$ cat src/rtl/addac_mux_arbiter_pkg.sv
// Shared types and constants for the ADDAC DAC-input mux arbiter.
package addac_arb_pkg;

    typedef enum logic [1:0] {
        IDLE      = 2'd0,
        GRANT     = 2'd1,
        ACK       = 2'd2,
        WAIT_DROP = 2'd3
    } arb_state_t;

    localparam logic SEL_A   = 1'b0;
    localparam logic SEL_B   = 1'b1;
    localparam int   ADDAC_W = 4;
    localparam int   CNT_W   = 4;

    // On a tie, favour the requester that did not win the previous grant.
    function automatic logic rr_pick(input logic last_grant);
        return (last_grant == SEL_A) ? SEL_B : SEL_A;
    endfunction

endpackage

$ cat src/rtl/addac_mux_arbiter_mux.sv
// Existing fixed 4-bit 2:1 mux in front of the DAC (0 selects a, 1 selects b).
module addac_mux_arbiter_mux
    import addac_arb_pkg::*;
(
    input  logic [ADDAC_W-1:0] a_i,
    input  logic [ADDAC_W-1:0] b_i,
    input  logic               sel_i,
    output logic [ADDAC_W-1:0] y_o
);

    assign y_o = (sel_i == SEL_B) ? b_i : a_i;

endmodule

$ cat src/rtl/addac_mux_arbiter.sv
// Arbitrates requesters A and B (4-phase req/ack) for the shared DAC input mux.
// Optional build macro ADDAC_ARB_FIXED_PRIO_EN: A always wins a tie instead of round-robin.
module addac_mux_arbiter
    import addac_arb_pkg::*;
#(
    parameter int WIDTH       = 4,
    parameter int HOLD_CYCLES = 3
) (
    input  logic             clk,
    input  logic             reset,
    input  logic             req_a,
    input  logic [WIDTH-1:0] data_a,
    input  logic             req_b,
    input  logic [WIDTH-1:0] data_b,
    output logic             ack_a,
    output logic             ack_b,
    output logic             mux_sel,
    output logic [WIDTH-1:0] dac_code,
    output logic             dac_valid,
    output logic             busy
);

    generate
        if (WIDTH != ADDAC_W) begin : g_bad_width
            $error("addac_mux_arbiter: WIDTH must equal 4");
        end
        if ((HOLD_CYCLES < 1) || (HOLD_CYCLES > 15)) begin : g_bad_hold
            $error("addac_mux_arbiter: HOLD_CYCLES must be in 1..15");
        end
    endgenerate

    localparam logic [CNT_W-1:0] HOLD_LAST = CNT_W'(HOLD_CYCLES - 1);

    arb_state_t       state_q, state_d;
    logic [CNT_W-1:0] cnt_q, cnt_d;
    logic             last_grant_q, last_grant_d;
    logic [WIDTH-1:0] mux_a_q, mux_a_d;
    logic [WIDTH-1:0] mux_b_q, mux_b_d;
    logic             mux_sel_q, mux_sel_d;
    logic             ack_a_q, ack_a_d;
    logic             ack_b_q, ack_b_d;
    logic             dac_valid_q, dac_valid_d;
    logic             busy_q, busy_d;
    logic             tie_pick_s;
    logic             winner_s;
    logic             granted_req_s;

`ifdef ADDAC_ARB_FIXED_PRIO_EN
    assign tie_pick_s = SEL_A;
`else
    assign tie_pick_s = rr_pick(last_grant_q);
`endif

    // State, datapath and registered-output flops; reset aborts any grant in flight.
    always_ff @(posedge clk or negedge reset) begin
        if (!reset) begin
            state_q      <= IDLE;
            cnt_q        <= {CNT_W{1'b0}};
            last_grant_q <= SEL_B;
            mux_a_q      <= {WIDTH{1'b0}};
            mux_b_q      <= {WIDTH{1'b0}};
            mux_sel_q    <= SEL_A;
            ack_a_q      <= 1'b0;
            ack_b_q      <= 1'b0;
            dac_valid_q  <= 1'b0;
            busy_q       <= 1'b0;
        end else begin
            state_q      <= state_d;
            cnt_q        <= cnt_d;
            last_grant_q <= last_grant_d;
            mux_a_q      <= mux_a_d;
            mux_b_q      <= mux_b_d;
            mux_sel_q    <= mux_sel_d;
            ack_a_q      <= ack_a_d;
            ack_b_q      <= ack_b_d;
            dac_valid_q  <= dac_valid_d;
            busy_q       <= busy_d;
        end
    end

    // Next state: arbitration, code capture and hold countdown.
    always_comb begin
        state_d       = state_q;
        cnt_d         = cnt_q;
        last_grant_d  = last_grant_q;
        mux_a_d       = mux_a_q;
        mux_b_d       = mux_b_q;
        mux_sel_d     = mux_sel_q;
        winner_s      = SEL_A;
        granted_req_s = (last_grant_q == SEL_A) ? req_a : req_b;
        case (state_q)
            IDLE: begin
                if (req_a || req_b) begin
                    if (req_a && req_b) begin
                        winner_s = tie_pick_s;
                    end else if (req_a) begin
                        winner_s = SEL_A;
                    end else begin
                        winner_s = SEL_B;
                    end
                    if (winner_s == SEL_A) begin
                        mux_a_d = data_a;
                    end else begin
                        mux_b_d = data_b;
                    end
                    mux_sel_d    = winner_s;
                    last_grant_d = winner_s;
                    cnt_d        = HOLD_LAST;
                    state_d      = GRANT;
                end else begin
                    state_d = IDLE;
                end
            end
            GRANT: begin
                if (cnt_q == {CNT_W{1'b0}}) begin
                    state_d = ACK;
                end else begin
                    cnt_d = cnt_q - CNT_W'(1);
                end
            end
            ACK: begin
                state_d = WAIT_DROP;
            end
            WAIT_DROP: begin
                // Holding here stops a still-raised request from being granted twice.
                if (!granted_req_s) begin
                    state_d = IDLE;
                end else begin
                    state_d = WAIT_DROP;
                end
            end
            default: begin
                state_d = IDLE;
            end
        endcase
    end

    // Outputs decoded from the upcoming state so they leave the flops aligned with it.
    always_comb begin
        ack_a_d     = 1'b0;
        ack_b_d     = 1'b0;
        dac_valid_d = 1'b0;
        busy_d      = 1'b0;
        case (state_d)
            IDLE: begin
                busy_d = 1'b0;
            end
            GRANT: begin
                dac_valid_d = 1'b1;
                busy_d      = 1'b1;
            end
            ACK: begin
                busy_d = 1'b1;
                if (last_grant_d == SEL_A) begin
                    ack_a_d = 1'b1;
                end else begin
                    ack_b_d = 1'b1;
                end
            end
            WAIT_DROP: begin
                busy_d = 1'b1;
            end
            default: begin
                busy_d = 1'b0;
            end
        endcase
    end

    assign ack_a     = ack_a_q;
    assign ack_b     = ack_b_q;
    assign mux_sel   = mux_sel_q;
    assign dac_valid = dac_valid_q;
    assign busy      = busy_q;

    addac_mux_arbiter_mux u_mux (mux_a_q, mux_b_q, mux_sel, dac_code);

endmodule

$ cat config.mk
export PLATFORM = asap7
export DESIGN_NAME = addac_mux_arbiter
export DESIGN_NICKNAME = d
export VERILOG_FILES = /design/src/rtl/addac_mux_arbiter_pkg.sv /design/src/rtl/addac_mux_arbiter_mux.sv /design/src/rtl/addac_mux_arbiter.sv
export SDC_FILE = /design/constraint.sdc
export NUM_CORES = 1
export LEC_CHECK = 0
export ABC_CLOCK_PERIOD_IN_PS = 386
export BUFFER_PORTS_ARGS = -buffer_cell BUFx3_ASAP7_75t_R
export CORE_MARGIN = 1
export CORE_UTILIZATION = 45
export CORNER = BC
export CTS_BUF_LIST = BUFx2_ASAP7_75t_R BUFx4_ASAP7_75t_R BUFx8_ASAP7_75t_R
export CTS_CLUSTER_DIAMETER = 50
export DETAILED_ROUTE_END_ITERATION = 12
export PLACE_DENSITY = 0.68
export SYNTH_ARGS = -nofsm -noshare
export SYNTH_HDL_FRONTEND = slang
export SYNTH_SLANG_ARGS = --single-unit
export TNS_END_PERCENT = 5
$ cat constraint.sdc
# times in ps, capacitances in fF
create_clock -name clk -period 386 [get_ports clk]
set_input_delay 96.5 -clock clk [delete_from_list [all_inputs] [get_ports clk]]
set_output_delay 96.5 -clock clk [all_outputs]
set_load 1 [all_outputs]
==> reports/results.txt, run 1 <==
M3 Usage GRT: 10.3%
synth unique cells: 25
Final ANT Viol Nets: 0
Clk Latency, worst-skew pair: 33 ps
critical path class: reg2out
drt first pass iters: 2
RR Endpoint: cnt_q[0]
synth top area cells: DFFASRHQNx1, AO21x1, INVx1
VDD IR-drop max: 10100 uV
M4 Routed Length: 23 um
final setup vio count: 0
largest net degree at the start of global routing: 21
hold endpoint: cnt_q[3]
final period utilization: 65.2%
Post-CTS Setup Inserts: 0
# rows: 21
internal cell power: 0.238 mW
total core area: 33.4 um^2
final hold violations: 0
share of cells above drive strength 1: 28.1%
Seq cells post-synth: 20
area growth from synthesis to layout: 20.6%
n_diodes: 0
total global-route track usage: 5.42%
cell taking the most area after synthesis: DFFASRHQNx1
ys async rst share: 100%
NetSw: 0.154 mW
Starting DRT DRC Count: 29
CTS resizes: 0
Final TNS setup: 0 ps
max-slew violation count: 0
CTS tree: done
Main synth FF type: DFFASRHQNx1
Comb pwr share: 48.8%
Worst Tran Pin Value: 75.3 ps
FF-to-FF Start: state_q[1]
switch share: 39.2%
r2r setup slk: 213 ps
grt total ovfl: 0
top cell type's share of synthesized area: 47.9%
hpwl dp: 195 um
unrepaired setup endpoints after global routing: false
Starting Density: 47.4%
WHS: 44.3 ps
first-pass GRT wire length: 425 um
die height: 7.93 um
Clk Tree Root Cell: BUFx2
vias in the first global route: 987
clk sink count: 20
Hold WC Path Type: reg2reg
hold path depth: 1
power per cell area: 20500 nW/um^2
Max Root-Sink Buffers: 2
crit path time final: 252 ps
Worst EP arrival: 155 ps
Worst Skew: 2.52 ps
port bufs: 20
Detail Route M3 WL: 121 um
GR peak layer: M2
final worst slack: 134 ps
WL/cell: 1.30 um
yosys warns: 1
Max Clk Rate: 3.97 GHz
routed wire length: 245 um
status: complete, no violations
total number of vias: 1062
Vias/cell: 5.65
Hold-fix buffers, CTS: 0
Mapped Avg Cell Area: 0.143 um^2
register share of total power: 42.8%
Num CTS Buffers: 3
share of the yosys chip area belonging to registers: 47.9%
worst rel slew slack: 76.5%
boundary pin count: 21
CP Capture Type: output pin
GPL Wtd Cong: 0.489
Post-Syn Instances: 111
critical path required time: 290 ps
final-stage net count: 160
CP Max Fanout: 10
Synth Cell Area: 15.8 um^2
die width: 7.93 um
post-place setup slack: 174 ps
die area: 62.9 um^2
Clock power frac: 8.4%
leakage: 8.55 nW
DRC: 0
GR Util M2: 11.9%
GRT M4 Usage: 2.20%
reg2reg path depth: 3
total chip power: 0.392 mW
MaxCap Viol Count: 0
H-tree depth: 1
Clk pin slew, worst setup/hold paths: 24 ps
CP Launch Type: register
worst hold start: cnt_q[3]
DRT M2 WL: 88 um
-- power by group through the flow --
stage | combinational [mW] | clock [mW] | sequential [mW]
2_1_floorplan | 0.186 | 0 | 0.143
3_3_place_gp | 0.190 | 0 | 0.169
3_5_place_dp | 0.192 | 0 | 0.170
4_1_cts | 0.192 | 0.0341 | 0.168
5_1_grt | 0.201 | 0.0360 | 0.170
6_report | 0.191 | 0.0331 | 0.167
-- metal layers --
| metal | vias to the layer above | share of wire (%) |
|---|---|---|
| M7 | - | 0 |
| M6 | 0 | 0 |
| M5 | 0 | 4.5 |
| M4 | 16 | 9.4 |
| M3 | 52 | 49 |
| M2 | 577 | 36 |
| M1 | 417 | - |
-- cells in the mapped netlist (3+ instances only) --
cell type,instances
AO21x1,11
NAND2x1,8
AND3x1,4
INVx1,19
BUFx6f,3
OAI21x1,3
AOI21x1,6
DFFASRHQNx1,20
OA211x2,6
AND4x1,4
OA21x2,5
NOR2x1,5
-- how the worst max path moves through the flow --
stage / from / endpoint / cells past startpoint
2_1_floorplan: mux_sel / dac_code[2] / 3
3_3_place_gp: mux_sel / dac_code[3] / 3
3_5_place_dp: mux_sel / dac_code[2] / 3
4_1_cts: mux_sel / dac_code[2] / 3
5_1_grt: mux_sel / dac_code[3] / 3
6_report: mux_sel / dac_code[2] / 3
-- layout by cell type (no fill, tap or decap), drive strengths merged --
cell type,instances
BUF,23
AND2,3
AND3,4
DFFASRHQN,20
AO21,11
TIEHI,20
XOR2,1
AND4,5
INV,20
OA21,5
OR3,2
AOI221,1
NAND2,8
OR4,1
OA211,6
OAI21,3
AOI21,6
AOI211,2
NOR2,5
-- sequential cells by signal, summed over array words and instances, names as in the netlist --
register and cells:
mux_a_q 4, mux_b_q 4, ack_b 1, last_grant_q 1, dac_valid 1, ack_a 1
state_q 2, busy 1, mux_sel 1, cnt_q 4
-- through the flow --
stage / utilization, % / area, um^2 / instances
finish: 57.2 / 19.1 / 188
global route: 57.2 / 19.1 / 188
CTS: 57.2 / 19.1 / 188
detailed placement: 56.6 / 18.9 / 185
global placement: 56.6 / 18.9 / 185
floorplan: - / 16.7 / 130
-- logic make-up after synthesis --
family	after synthesis	synth area share [%]
flops	20	47.9
xor+xnor	1	1.01
other cells	1	0.276
buf+inv	27	10.4
compound gates	34	23.8
simple gates	28	16.6
-- worst max-delay path, stage by stage (launching register included) --
cell	delay, ps
DFFASRHQNx1	71
NAND2x1	20
OA21x2	18
BUFx3	12
-- final cells by class --
type                            instances  area [um^2]
Fill cell                             196         14.3
Sequential cell                        20         7.58
Multi-Input combinational cell         63         6.56
Timing Repair Buffer                   20         1.75
Tap cell                               42         1.22
Inverter                               20        0.889
Tie cell                               20        0.875
Clock buffer                            3        0.219
Power figures use the tool's default switching activity.
==> inputs of run 2 (changes only) <==
--- a/config.mk
+++ b/config.mk
@@ -5,7 +5,7 @@
 export SDC_FILE = /design/constraint.sdc
 export NUM_CORES = 1
 export LEC_CHECK = 0
-export ABC_CLOCK_PERIOD_IN_PS = 386
+export ABC_CLOCK_PERIOD_IN_PS = 250
 export BUFFER_PORTS_ARGS = -buffer_cell BUFx3_ASAP7_75t_R
 export CORE_MARGIN = 1
 export CORE_UTILIZATION = 45
==> constraint.sdc (replaced) <==
# times in ps, capacitances in fF
create_clock -name clk -period 250 [get_ports clk]
set_input_delay 62.5 -clock clk [delete_from_list [all_inputs] [get_ports clk]]
set_output_delay 62.5 -clock clk [all_outputs]
set_load 1 [all_outputs]
==> reports/results.txt, run 2 (synthesized netlist as in run 1, its figures left out) <==
status: complete, no violations
Starting Density: 47.4%
r2r setup slk: 77 ps
final hold violations: 0
CP Capture Type: output pin
MaxCap Viol Count: 0
die area: 62.9 um^2
clk sink count: 20
H-tree depth: 1
Setup crit start: mux_sel
Clk Tree Root Cell: BUFx2
CP Max Fanout: 10
dpl cells: 185
Starting DRT DRC Count: 40
hpwl dp: 197 um
drt first pass iters: 2
max-slew violation count: 0
Max Root-Sink Buffers: 2
Crit path depth: 3
Final ANT Viol Nets: 0
worst path cell trace: NAND2x1 -> OA21x2 -> BUFx3
Hold-fix buffers, CTS: 0
share of cells above drive strength 1: 28.6%
DRC: 0
final setup vio count: 0
Clk Latency, worst-skew pair: 34 ps
CTS resizes: 0
CP Launch Type: register
Clk pin slew, worst setup/hold paths: 24 ps
reg2reg path depth: 3
boundary pin count: 21
CP top delay family: flip-flops
leakage: 8.70 nW
critical path class: reg2out
Vias/cell: 5.78
Max stage delay on crit path: 72 ps
most frequent cells in the layout: DFFASRHQNx1, TIEHIx1, BUFx3, INVx1, AO21x1
GPL Wtd Cong: 0.499
grt total ovfl: 0
area growth from synthesis to layout: 21.7%
Crit-path slowest cell: DFFASRHQNx1
routed wire length: 245 um
first-pass GRT wire length: 420 um
worst rel slew slack: 76.2%
Num CTS Buffers: 3
Bufs and invs on worst path: 1
unrepaired setup endpoints after global routing: false
Worst Tran Pin Value: 76.2 ps
final period utilization: 87.5%
Layout Cells excl Fill: 189
VDD IR-drop max: 14000 uV
# rows: 21
total global-route track usage: 5.35%
WL/cell: 1.30 um
Reg area: 7.58 um^2
vias in the first global route: 1009
Max Clk Rate: 4.57 GHz
power per cell area: 32500 nW/um^2
total chip power: 0.626 mW
RR Endpoint: cnt_q[0]
n_diodes: 0
final-stage net count: 160
FF-to-FF Start: state_q[1]
Worst Skew: 3.17 ps
Multi-input gate area: 6.56 um^2
Top Registers: cnt_q: 4 flops, mux_a_q: 4 flops, mux_b_q: 4 flops
Hold WC Path Type: in2async
port bufs: 20
total core area: 33.4 um^2
critical path required time: 188 ps
total number of vias: 1092
die width: 7.93 um
largest net degree at the start of global routing: 21
Critical Path Sink: dac_code[2]
FILL cells: 181
crit path time final: 219 ps
die height: 7.93 um
Final TNS setup: 0 ps
Worst EP arrival: 156 ps
Post-CTS Setup Inserts: 0
CTS tree: done
-- run 2: metal layers --
| layer | routed length [um] | vias up | track usage (%) |
|---|---|---|---|
| M7 | 0 | - | 0 |
| M6 | 0 | 0 | 0 |
| M5 | 12 | 0 | 2.50 |
| M4 | 20 | 16 | 1.93 |
| M3 | 119 | 59 | 10.4 |
| M2 | 93 | 599 | 11.6 |
| M1 | - | 418 | - |
-- run 2: power by group --
| group | internal, mW | switching [mW] |
|---|---|---|
| combinational | 0.164 | 0.132 |
| sequential | 0.187 | 0.0715 |
| clock | 0.0343 | 0.0373 |
-- run 2: layout make-up --
class,instances,share of cell area [%]
Clock buffer,4,2.04
Tap cell,42,6.35
Sequential cell,20,39.3
Inverter,20,4.61
Multi-Input combinational cell,63,34.0
Tie cell,20,4.54
Timing Repair Buffer,20,9.08
-- run 2: worst min path at each step --
stage                    to  slack, ps  cells after the start
2_1_floorplan  last_grant_q         37                      0
3_3_place_gp       cnt_q[3]         43                      1
3_5_place_dp       cnt_q[3]         44                      1
4_1_cts                busy         28                      1
5_1_grt          mux_a_q[2]         26                      1
6_report         mux_a_q[2]         27                      1
-- run 2: worst register-to-register path: stages, from the launching register on --
cell	delay [ps]
DFFASRHQNx1	76
OA211x2	56
AO21x1	21
OAI21x1	9
-- run 2: metrics by stage --
stage	utilization (%)	worst slack, ps	hold WS [ps]	cell area (um^2)
floorplan	-	97.7	36.7	16.7
global route	57.8	25.7	26.1	19.3
CTS	57.8	32.1	28.3	19.3
global placement	56.6	74.6	43.2	18.9
finish	57.8	31.2	27.0	19.3
detailed placement	56.6	72.2	44.2	18.9
==> inputs of run 3 (changes only) <==
--- a/config.mk
+++ b/config.mk
@@ -7,13 +7,15 @@
 export LEC_CHECK = 0
 export ABC_CLOCK_PERIOD_IN_PS = 250
 export BUFFER_PORTS_ARGS = -buffer_cell BUFx3_ASAP7_75t_R
+export CELL_PAD_IN_SITES_DETAIL_PLACEMENT = 0
+export CELL_PAD_IN_SITES_GLOBAL_PLACEMENT = 1
 export CORE_MARGIN = 1
 export CORE_UTILIZATION = 45
 export CORNER = BC
 export CTS_BUF_LIST = BUFx2_ASAP7_75t_R BUFx4_ASAP7_75t_R BUFx8_ASAP7_75t_R
-export CTS_CLUSTER_DIAMETER = 50
+export CTS_CLUSTER_DIAMETER = 25
 export DETAILED_ROUTE_END_ITERATION = 12
-export PLACE_DENSITY = 0.68
+export PLACE_DENSITY_LB_ADDON = 0.1
 export SYNTH_ARGS = -nofsm -noshare
 export SYNTH_HDL_FRONTEND = slang
 export SYNTH_SLANG_ARGS = --single-unit
==> reports/results.txt, run 3 (synthesized netlist as in run 1, its figures left out) <==
status: complete, no violations
GR peak layer: M2
GRT M4 Usage: 1.93%
final-stage net count: 160
first-pass GRT wire length: 434 um
Worst Skew: 2.52 ps
power per cell area: 31700 nW/um^2
area growth from synthesis to layout: 20.6%
Num CTS Buffers: 3
CTS resizes: 0
boundary pin count: 21
Worst EP arrival: 156 ps
CP Capture Type: output pin
Post-CTS Setup Inserts: 0
Top Registers: cnt_q: 4 flops, mux_a_q: 4 flops, mux_b_q: 4 flops
CP Max Fanout: 10
total core area: 33.4 um^2
unrepaired setup endpoints after global routing: false
CTS tree: done
WHS: 28.5 ps
drt first pass iters: 2
Hold WC Path Type: in2async
CP Launch Type: register
die area: 62.9 um^2
Clk Tree Root Cell: BUFx2
dpl cells: 185
die width: 7.93 um
hpwl dp: 198 um
max-slew violation count: 0
final hold violations: 0
FILL cells: 195
Final ANT Viol Nets: 0
H-tree depth: 1
final period utilization: 87.3%
critical path required time: 188 ps
final setup vio count: 0
Max Root-Sink Buffers: 2
share of cells above drive strength 1: 28.1%
die height: 7.93 um
M3 Usage GRT: 11.0%
vias in the first global route: 1001
leakage: 8.55 nW
most frequent cells in the layout: DFFASRHQNx1, TIEHIx1, BUFx3, INVx1, AO21x1
reg2reg path depth: 3
# rows: 21
Placement Cell Area: 18.9 um^2
clk sink count: 20
DRC: 0
Final TNS setup: 0 ps
Worst Tran Pin Value: 75.0 ps
Clk Latency, worst-skew pair: 33 ps
worst rel slew slack: 76.6%
crit path time final: 218 ps
grt total ovfl: 0
MaxCap Viol Count: 0
Finished Cell Area: 19.1 um^2
routed wire length: 254 um
WL/cell: 1.35 um
Max Clk Rate: 4.58 GHz
GPL Wtd Cong: 0.491
Hold-fix buffers, CTS: 0
VDD IR-drop max: 12400 uV
Starting DRT DRC Count: 23
Reg area: 7.58 um^2
critical path class: reg2out
Starting Density: 47.4%
port bufs: 20
Clk pin slew, worst setup/hold paths: 23 ps
Vias/cell: 5.46
largest net degree at the start of global routing: 21
total number of vias: 1027
n_diodes: 0
Layout Cells excl Fill: 188
GR Util M2: 12.4%
Multi-input gate area: 6.56 um^2
total global-route track usage: 5.69%
-- run 3: cell types whose count changed in the layout (fill, tap and decap cells not counted), sizes merged --
cell / change
BUF: -1
-- run 3: metrics by stage --
stage / total power [mW] / worst slack, ps / utilization [%]
finish: 0.605 / 31.9 / 57.2
global route: 0.630 / 26.5 / 57.2
CTS: 0.609 / 31.6 / 57.2
detailed placement: 0.560 / 71.3 / 56.6
global placement: 0.556 / 74.3 / 56.6
floorplan: 0.508 / 97.7 / -
-- run 3: cell type report --
cell class                 instances  area share (%)
clock buffer                       3            1.15
inverter                          20            4.66
multi-input combinational         63            34.4
sequential                        20            39.7
tap                               42            6.41
tie                               20            4.58
timing repair buffer              20            9.16
-- run 3: routing by layer --
| layer | up-vias | wire length (um) |
|---|---|---|
| M1 | 417 | - |
| M4 | 17 | 14 |
| M7 | - | 0 |
| M6 | 0 | 0 |
| M3 | 44 | 122 |
| M5 | 0 | 12 |
| M2 | 549 | 105 |
-- run 3: worst max-delay path, stage by stage (launching register included) --
cell and delay [ps]:
DFFASRHQNx1 71, NAND2x1 20, OA21x2 18, BUFx3 12
-- run 3: path summary, 6_finish.rpt --
kind / start / to / slack, ps
hold reg to reg: cnt_q[3] / cnt_q[3] / 43
max in group asynchronous: reset / last_grant_q / 193
min in group clk: data_a[1] / mux_a_q[1] / 38
hold / removal: reset / mux_a_q[2] / 29
setup / recovery: mux_sel / dac_code[3] / 32
setup reg to reg: state_q[1] / cnt_q[0] / 78
-- run 3: power breakdown --
part | internal [mW] | switching [mW] | total, mW
combinational | 0.164 | 0.132 | 0.296
clock | 0.0165 | 0.0347 | 0.0512
sequential | 0.187 | 0.0709 | 0.258
total | 0.367 | 0.238 | 0.605
